[src/rtl/uart_pkg.sv]
// Shared UART constants used by the receiver, the transmitter and the receive FIFO.
//   UART_WIDTH          - serial byte width
//   RX_FIFO_DEPTH_LOG2  - default log2 depth of the receive buffer
package uart_pkg;

    localparam int unsigned UART_WIDTH         = 8;
    localparam int unsigned RX_FIFO_DEPTH_LOG2 = 4;

endpackage

[src/rtl/uart_fifo_mem.sv]
// Storage array for the UART receive FIFO.
// Writes are registered. Reads are asynchronous, so the head byte is available
// in the same cycle that the read pointer changes.
//   clock  in   master clock
//   we     in   write enable
//   waddr  in   write address
//   wdata  in   write data
//   raddr  in   read address
//   rdata  out  read data (combinational from raddr)
module uart_fifo_mem
    import uart_pkg::*;
#(
    parameter int unsigned DEPTH_LOG2 = RX_FIFO_DEPTH_LOG2,
    parameter int unsigned WIDTH      = UART_WIDTH
) (
    input  logic                  clock,
    input  logic                  we,
    input  logic [DEPTH_LOG2-1:0] waddr,
    input  logic [WIDTH-1:0]      wdata,
    input  logic [DEPTH_LOG2-1:0] raddr,
    output logic [WIDTH-1:0]      rdata
);

    localparam int unsigned DEPTH = 1 << DEPTH_LOG2;

    // The contents are deliberately not reset; reset empties the FIFO through
    // its pointers and count instead.
    logic [WIDTH-1:0] mem_q [DEPTH];

    always_ff @(posedge clock) begin
        if (we) begin
            mem_q[waddr] <= wdata;
        end
    end

    assign rdata = mem_q[raddr];

endmodule

[src/rtl/uart_rx_fifo.sv]
// Receive buffer that sits directly after the UART receiver.
// Each rising edge of rx_done stores rx_data in a circular FIFO. Bytes are
// presented to the host over a show-ahead valid/ready interface, together with
// occupancy and a sticky overflow flag.
//   reset          in   asynchronous, active-low reset
//   clock          in   master clock
//   rx_data        in   byte from the receiver (held stable while rx_done is high)
//   rx_done        in   byte-complete level from the receiver; only its rising edge counts
//   out_data       out  head-of-FIFO byte, valid while out_valid is high
//   out_valid      out  FIFO not empty
//   out_ready      in   consumer takes the head byte when out_valid & out_ready
//   count          out  occupancy, 0..DEPTH
//   full           out  count == DEPTH
//   overflow       out  sticky flag: a byte was dropped because the FIFO was full
//   clear_overflow in   synchronous clear for overflow
module uart_rx_fifo
    import uart_pkg::*;
#(
    parameter int unsigned DEPTH_LOG2 = RX_FIFO_DEPTH_LOG2,
    parameter int unsigned WIDTH      = UART_WIDTH
) (
    input  logic                  reset,
    input  logic                  clock,
    input  logic [WIDTH-1:0]      rx_data,
    input  logic                  rx_done,
    output logic [WIDTH-1:0]      out_data,
    output logic                  out_valid,
    input  logic                  out_ready,
    output logic [DEPTH_LOG2:0]   count,
    output logic                  full,
    output logic                  overflow,
    input  logic                  clear_overflow
);

    localparam int unsigned           DEPTH      = 1 << DEPTH_LOG2;
    localparam logic [DEPTH_LOG2:0]   FULL_COUNT = (DEPTH_LOG2 + 1)'(DEPTH);
    localparam logic [DEPTH_LOG2:0]   CNT_ONE    = (DEPTH_LOG2 + 1)'(1);
    localparam logic [DEPTH_LOG2-1:0] PTR_ONE    = (DEPTH_LOG2)'(1);

    // rx_done synchroniser (s1, s2) and edge-detect flop (s3)
    logic s1_q, s2_q, s3_q;

    logic [DEPTH_LOG2-1:0] wr_ptr_q, wr_ptr_d;
    logic [DEPTH_LOG2-1:0] rd_ptr_q, rd_ptr_d;
    logic [DEPTH_LOG2:0]   count_q,  count_d;
    logic                  overflow_q, overflow_d;

    logic push, pop, accept, drop;

    // rx_data is not synchronised: the receiver holds it for a full bit period,
    // far longer than the three-flop delay before it is written.
    assign push = s2_q & ~s3_q;

    always_ff @(posedge clock or negedge reset) begin
        if (!reset) begin
            s1_q <= 1'b0;
            s2_q <= 1'b0;
            s3_q <= 1'b0;
        end else begin
            s1_q <= rx_done;
            s2_q <= s1_q;
            s3_q <= s2_q;
        end
    end

    assign out_valid = (count_q != '0);
    assign full      = (count_q == FULL_COUNT);
    assign count     = count_q;
    assign overflow  = overflow_q;

    always_comb begin
        wr_ptr_d   = wr_ptr_q;
        rd_ptr_d   = rd_ptr_q;
        count_d    = count_q;
        overflow_d = overflow_q;

        pop = out_valid & out_ready;
        // When full, a push is still accepted if a pop frees the head slot in
        // the same cycle: the write lands on the slot being read out.
        accept = push & (~full | pop);
        drop   = push & full & ~pop;

        if (accept) begin
            wr_ptr_d = wr_ptr_q + PTR_ONE;
        end
        if (pop) begin
            rd_ptr_d = rd_ptr_q + PTR_ONE;
        end
        if (accept && !pop) begin
            count_d = count_q + CNT_ONE;
        end else if (pop && !accept) begin
            count_d = count_q - CNT_ONE;
        end

        // A drop in the same cycle as a clear leaves the flag set.
        if (drop) begin
            overflow_d = 1'b1;
        end else if (clear_overflow) begin
            overflow_d = 1'b0;
        end
    end

    always_ff @(posedge clock or negedge reset) begin
        if (!reset) begin
            wr_ptr_q   <= '0;
            rd_ptr_q   <= '0;
            count_q    <= '0;
            overflow_q <= 1'b0;
        end else begin
            wr_ptr_q   <= wr_ptr_d;
            rd_ptr_q   <= rd_ptr_d;
            count_q    <= count_d;
            overflow_q <= overflow_d;
        end
    end

    uart_fifo_mem #(
        .DEPTH_LOG2 (DEPTH_LOG2),
        .WIDTH      (WIDTH)
    ) u_mem (
        .clock (clock),
        .we    (accept),
        .waddr (wr_ptr_q),
        .wdata (rx_data),
        .raddr (rd_ptr_q),
        .rdata (out_data)
    );

endmodule

[config.mk]
export PLATFORM = asap7
export DESIGN_NAME = uart_rx_fifo
export DESIGN_NICKNAME = d
export VERILOG_FILES = /design/src/rtl/uart_pkg.sv /design/src/rtl/uart_fifo_mem.sv /design/src/rtl/uart_rx_fifo.sv
export SDC_FILE = /design/constraint.sdc
export NUM_CORES = 1
export LEC_CHECK = 0
export ABC_CLOCK_PERIOD_IN_PS = 710
export BUFFER_PORTS_ARGS = -buffer_cell BUFx2_ASAP7_75t_R
export CORE_MARGIN = 3
export CORE_UTILIZATION = 51
export CORNER = BC
export DETAILED_ROUTE_END_ITERATION = 12
export PLACE_DENSITY = 0.75
export REMOVE_ABC_BUFFERS = 1
export SLEW_MARGIN = 10
export SYNTH_ARGS = -nofsm -noshare
export SYNTH_HDL_FRONTEND = slang
export SYNTH_SLANG_ARGS = --single-unit
[constraint.sdc]
# times in ps, capacitances in fF
create_clock -name clock -period 710 [get_ports clock]
set_clock_uncertainty 20 [all_clocks]
set_input_delay 71 -clock clock [delete_from_list [all_inputs] [get_ports clock]]
set_output_delay 71 -clock clock [all_outputs]
set_load 2 [all_outputs]
Yosys cells after proc, flatten, opt, wreduce, memory -nomap -nowiden
Memory sizes are Yosys's and may differ from the RTL's.
Index checks and enable logic that the tools add are counted.
{"block": "totals", "memories": 1, "wordCells": 35, "input_bits": 13, "ramBits": 128, "output_inout_bits": 16, "register_bits": 17}
{"block": "op_classes", "n_reduce_logical": 7, "muxes": 6, "add_sub_neg": 4, "bitwise_logic": 9, "n_eq_ne": 1}
{"memory": "u_mem.mem_q", "words": 16, "width": 8, "read_ports": 1, "rd_clocked_by_memory_dff": 0, "wr": 1, "line_no": "uart_fifo_mem.sv:28", "text": "logic [WIDTH-1:0] mem_q [DEPTH];"}
{"operator": "two-way mux 5 bit", "n": 2}
{"operator": "adder 4 x 1 -> 4 bit (second input constant)", "n": 2}
{"operator": "adder 5 x 1 -> 5 bit (second input constant)", "n": 1}
{"operator": "bitwise AND 1 bit", "n": 5}
{"operator": "equality test 5 bit (second input constant)", "n": 1}
{"operator": "nonzero test 5 bit", "n": 1}
{"operator": "subtractor 5 x 1 -> 5 bit (second input constant)", "n": 1}
{"operator": "two-way mux 1 bit", "n": 4}
{"operator": "nonzero test 2 bit", "n": 2}
{"operator": "inverter 1 bit", "n": 3}
{"operator": "logical AND 1 bit", "n": 2}
{"operator": "logical NOT 1 bit", "n": 2}
{"operator": "OR 1 bit", "n": 1}

Depth between registers and ports, before layout
Gate-level depths: netlist (run 1).
{"block": "logic_depth", "word_depth": 8, "mapped_depth": 9, "mapped_depth_nobuf": 7}

Modules after synthesis
Synthesis (run 1) repeated with hierarchy kept, for this count alone.
{"block": "unflattened", "hier_cells": 776, "hier_area_um2": 102.702}
{"mod": "uart_fifo_mem", "instances": 1, "cells_per_inst": 694, "area_each_um2": 90.250, "seq_area_each_um2": 37.325}
{"mod": "uart_rx_fifo", "instances": 1, "cells_per_inst": 82, "area_each_um2": 12.451, "seq_area_each_um2": 6.444}

Least setup slack after synthesis (run 1)
OpenSTA, ideal clock, no wires.
{"block": "synth_timing", "path_type": "register to output", "from": "reg rd_ptr_q[0]", "to": "out out_data[1]", "path_stages_with_launch": 8, "required_time_ps": 619.0, "n_path_buf": 3, "path_slack_ps": 440.3, "arrival_ps": 178.7, "cell_sequence": "DFFASRHQNx1 -> BUFx2 -> BUFx2 -> BUFx2 -> NAND2x1 -> AO33x2 -> OA21x2 -> AO21x1"}
{"block": "synth_via", "elab_chain_len": 1}
{"element": "start, declared", "line_no": "uart_rx_fifo.sv:44", "text": "logic [DEPTH_LOG2-1:0] rd_ptr_q, rd_ptr_d;"}
{"element": "start signal, assigned", "line_no": "uart_rx_fifo.sv:111", "text": "rd_ptr_q <= rd_ptr_d;"}
{"element": "memory read (16 x 8 bit)"}
{"element": "end, declared", "line_no": "uart_rx_fifo.sv:26", "text": "output logic [WIDTH-1:0] out_data,"}
No other way between the ends.

Worst setup path in the final report (run 1)
{"block": "layout_timing", "from": "reg rd_ptr_q[0]", "to": "out out_data[6]"}
Same word-level chain as after synthesis.

==> results of run 1 <==
## worst max-delay path, delay by kind of cell, from the launching register on
kind | cells | cell delay, ps
compound gates | 2 | 102
buf+inv | 2 | 62
flops | 1 | 42
simple gates | 1 | 13
## worst paths after layout
kind	from	to	slack [ps]	cells past startpoint
setup reg to reg	count[2]	u_mem.mem_q[5][4]	373	4
setup / recovery	rd_ptr_q[0]	out_data[6]	294	5
max in group asynchronous	reset	rd_ptr_q[2]	646	2
hold / removal	clear_overflow	overflow	5	3
hold reg to reg	s1_q	s2_q	12	1
min in group asynchronous	reset	overflow	6	2
## flip-flops by register name (all words and copies together) (netlist names)
register / flops
u_mem.mem_q: 128
s2_q: 1
overflow: 1
count: 5
s3_q: 1
s1_q: 1
rd_ptr_q: 4
wr_ptr_q: 4
## timing repair
item                                   CTS  global route
hold buffers                             4             0
endpoints found under the hold margin   19             0
setup endpoints to repair                0             0
## placed cells by master (no fill, tap or decap), types with 3 or more instances in the layout
cell	count
NAND2x2	4
BUFx24	3
AO32x1	5
INVx3	3
OR3x1	11
NOR2x1	57
OA211x2	47
OA33x2	4
TIEHIx1	17
AO33x2	3
DFFASRHQNx1	17
AND3x1	23
OA21x2	55
AND2x2	11
BUFx10	16
AND4x1	20
AO21x2	5
OR4x1	8
DFFHQNx1	128
AO21x1	93
XNOR2x2	10
INVx1	75
NAND2x1	127
BUFx2	33
OAI21x1	9
OR5x1	3
BUFx12	5
## power groups by stage
stage | clock, mW | sequential [mW] | combinational (mW)
after floorplan | 0 | 0.748 | 0.605
after global placement | 0 | 0.718 | 0.729
after detailed placement | 0 | 0.720 | 0.736
after CTS | 0.374 | 0.711 | 0.740
after global routing | 0.384 | 0.719 | 0.774
final | 0.372 | 0.711 | 0.745
## cell families (layout without fill, tap and decap cells)
group	after synthesis	after routing
other cells	1	17
simple gates	267	267
compound gates	225	225
buf+inv	138	142
fa+ha+maj	2	2
xor+xnor	10	10
flops	145	145
## layout make-up
class                      instances  area (um^2)  area share [%]
inverter                          76         3.34            3.06
sequential                       145         43.8            40.1
clock buffer                      26         5.92            5.42
tap                              102         2.97            2.72
multi-input combinational        504         49.2            45.1
clock inverter                     6        0.744           0.681
tie                               17        0.744           0.681
timing repair buffer              34         2.51            2.30
## layer usage
| layer | routed length (um) | vias to the layer above |
|---|---|---|
| M7 | 0 | - |
| M2 | 749 | 3718 |
| M3 | 985 | 457 |
| M5 | 20 | 0 |
| M1 | - | 2639 |
| M6 | 0 | 0 |
| M4 | 251 | 22 |
## per-stage QoR
stage	cells	setup WS (ps)
after detailed placement	874	375
final	910	294
after global placement	874	377
after global routing	910	292
after floorplan	742	151
after CTS	910	308
==> impl_metrics.toml, run 1 <==
[outcome]
outcome = "completed"

[timing]
max_freq_ghz = 2.40
max_slew_margin_pct = 31.5
rsz0062_at_grt = "no"
final.setup.tns_ps = 0
period_minus_slack_ps = 416
hold_violations = 0
drv_slew = 0
tightest_slew_ps = 219
report.final.setup_viol = 0
whs_ps = 5.28
fin_crit_sh_pct = 58.6

[synthesis]
ys_seq_area_share_pct = 43.1
synth_compound_area_share_pct = 22.7
yosysMostFrequentCell = "DFFHQNx1"
yosysTopAreaCell = "DFFHQNx1"
syn_avg_cell_area_um2 = 0.129
syn_inst = 788
syn-cell-area_um2 = 102
ys_ff_latch = 145
synthSimpleGateAreaFrac_pct = 23.8
ys_top_cells_by_count = "128 x DFFHQNx1, 127 x NAND2x1, 93 x AO21x1"
synth_top_area_share_pct = 36.8
synth_flop_cell = "DFFHQNx1"
synth-xor-area-share_pct = 1.58
yosysWarnings = 1
synth_comb_area_leader = "simple AND/OR/NAND/NOR gates"
synth_fa_ha_area_share_pct = 0.330
synthDistinctLibCells = 34
ys_async_sr_fraction_pct = 11.7
yosys-top-cells-area = "DFFHQNx1 37%, NAND2x1 11%, AO21x1 8.0%"

[pwr]
swShare_pct = 32.8
p_clk_share_pct = 20.3
ir_drop_v = 0.00527
p_leak_nw = 65.0
net-switching-power_mw = 0.599
power_frac_seq_pct = 38.9
share_comb_of_total_power_pct = 40.8
internal_power_mw = 1.23
pwr_density_cell_mw_per_mm2 = 16700
power_mw = 1.83

[floorplan]
die_x_um = 20.1
io_pins = 29
core_area_um2 = 193
placementRows = 51
die_h_um = 20.1
die_area_um2 = 404
start_util_pct = 52.5

[clocking]
clock_latency_ps = 62
cts_tree = "done"
clk_pin_slew_worst_paths_ps = 12
max-clock-path-buffers = 2
h-tree-depth = 4
post_cts_resized = 0
clock_sinks = 145
cts_buffers = 17
cts_root_buffer = "BUFx4"
cts_setup_buffers = 0

[detailed_routing]
drc = 0
route.vias.total = 6836
drt_first_pass_iters = 4
ant_nets = 0
dr.first_iter.drc_count = 208
wire_per_inst_um = 2.20
wirelength_um = 2010
via_per_inst = 7.51

[setup_path]
cp.arrival_ps = 325
endpoint_kind = "output port"
critPathMaxStageDelay_ps = 71
cp_slowest_cell = "OA211x2"
path_cells = "BUFx3, OA211x2, OA33x2, AND3x1, BUFx2"
required_ps = 619
crit_fanout = 76
cp-start-kind = "flip-flop"
crit_type = "reg2out"

[global_routing]
grt_max_degree = 77
grt.busiest_layer = "M2"
grt_first_pass_wirelength_um = 3150
use_m2_pct = 13.4
grt_use_m4_pct = 2.58
gr-total-overflow = 0
gr-usage-m3_pct = 11.8
grt_use_total_pct = 5.92
first_global_vias = 6157

[layout]
finalCoreUtilization_pct = 56.5
nets = 809
final_cell_area_um2 = 109
nFillCells = 959
drive_gt1_share_pct = 26.0
syn2layout_area_growth_pct = 7.60
num_antenna_cells = 0

[run]
cap_violations = 0

[place]
place_hpwl_um = 1390
portBuffers = 28
place_area_um2 = 102
gp_congestion = 0.583

[hold_path]
hold_class = "in2reg"
(Power assumes the default switching activity.)
==> run 2: changes to the inputs <==
ABC_CLOCK_PERIOD_IN_PS = 370   (was 710)
PLACE_DENSITY = 0.78   (was 0.75)
clock period = 370 ps   (was 710 ps; I/O delays follow)
==> impl_metrics.toml, run 2 (synthesized netlist as in run 1, its figures left out) <==
[detailed_routing]
wl_m3_um = 967
drt-m2-wl_um = 772
drt_first_pass_iters = 4
wire_per_inst_um = 2.08
ant_nets = 0
route.vias.total = 6863
via_per_inst = 7.29
drc = 0
wirelength_um = 1960
dr.first_iter.drc_count = 190
wl_m4_um = 190

[timing]
report.final.setup_viol = 0
hold_violations = 0
period_minus_slack_ps = 350
rsz0062_at_grt = "no"
final.setup.tns_ps = 0
tightest_slew_ps = 148
setup_slack_ps = 20.1
max_freq_ghz = 2.86
whs_ps = 0.150
drv_slew = 0
fin_crit_sh_pct = 94.6
max_slew_margin_pct = 53.6

[run]
cap_violations = 0

[clocking]
cts_root_buffer = "BUFx4"
cts_tree = "done"
clock_latency_ps = 63
post_cts_resized = 0
h-tree-depth = 4
max-clock-path-buffers = 2
clock_sinks = 145
cts_buffers = 17
clk_pin_slew_worst_paths_ps = 12

[floorplan]
io_pins = 29
die_area_um2 = 404
start_util_pct = 52.5
core_area_um2 = 193
die_h_um = 20.1
die_x_um = 20.1
placementRows = 51

[place]
portBuffers = 28
gp_congestion = 0.557
place_hpwl_um = 1330
dp_cells = 882
place_area_um2 = 103
place_ws_ps = 89.7

[layout]
syn2layout_area_growth_pct = 8.99
mostFrequentLayoutCells = "128 x DFFHQNx1, 127 x NAND2x1, 93 x AO21x1"
layout.cells.non_filler = 941
nets = 840
top_register = "u_mem.mem_q"
largest_reg_flops = 128
finalCoreUtilization_pct = 57.2
drive_gt1_share_pct = 28.7
final_cell_area_um2 = 111
num_antenna_cells = 0
layout_commonest_cell = "DFFHQNx1"

[setup_path]
cp-endpoint = "out_data[0]"
critPathMaxStageDelay_ps = 73
cp.arrival_ps = 293
startpoint = "rd_ptr_q[0]"
cp-start-kind = "flip-flop"
crit_type = "reg2out"
required_ps = 313
cp_common_cell = "AO21x1"
r2r_end = "u_mem.mem_q[4][1]"
endpoint_kind = "output port"
ff2ff_path_depth = 5
r2r-start = "count[1]"
cp_slowest_cell = "DFFASRHQNx1"
path_cells = "BUFx6f, OA211x2, AO21x1, OR3x1, AO21x1, BUFx2"
crit_fanout = 38
r2r_slack_ps = 88

[global_routing]
grt_use_total_pct = 5.82
gr-total-overflow = 0
grt_max_degree = 39
first_global_vias = 6202
grt_first_pass_wirelength_um = 3100

[pwr]
power_mw = 3.41
ir_drop_v = 0.00818
p_leak_nw = 65.8
pwr_density_cell_mw_per_mm2 = 30800

[hold_path]
hold_class = "in2reg"

[outcome]
outcome = "completed"
## run 2: worst min path at each step
| stage | depth (start not counted) | end | from | slack [ps] |
|---|---|---|---|---|
| after CTS | 4 | count[3] | out_ready | 0.3 |
| final | 3 | u_mem.mem_q[1][6] | rx_data[6] | 0.1 |
| after global placement | 1 | s2_q | s1_q | 11 |
| after detailed placement | 1 | s2_q | s1_q | 12 |
| after floorplan | 0 | count[0] | reset | 0.1 |
| after global routing | 3 | u_mem.mem_q[0][5] | rx_data[5] | 0.1 |
## run 2: timing repair
item	in CTS	in global routing
setup buffers	0	0
endpoints found under the hold margin	139	1
hold buffers	26	1
## run 2: critical path, delay by kind of cell, from the launching register on
family | cells | cell delay, ps
flops | 1 | 73
compound gates | 3 | 70
buf+inv | 2 | 48
simple gates | 1 | 20
## run 2: metal layers
metal	track usage [%]	part of all wire [%]	vias to the layer above
M1	-	-	2701
M3	11.9	49	354
M7	0	0	-
M5	1.16	1.2	0
M2	12.9	39	3779
M6	0	0	0
M4	2.18	9.7	29
## run 2: final cells by class
| class | instances | area (um^2) |
|---|---|---|
| fillers | 988 | 82.7 |
| multi-input cells | 504 | 49.2 |
| flip-flops and latches | 145 | 43.8 |
| clock buffers | 26 | 5.13 |
| repair buffers | 65 | 5.00 |
| inverters | 76 | 3.34 |
| well taps | 102 | 2.97 |
| tie cells | 17 | 0.744 |
| clock inverters | 6 | 0.452 |
## run 2: power by group
part           total, mW  leakage, nW  internal, mW  switching (mW)
Clock              0.628         5.16         0.393           0.235
Sequential          1.38         21.2          1.12           0.257
Combinational       1.40         39.4         0.772           0.632
Total               3.41         65.8          2.28            1.12
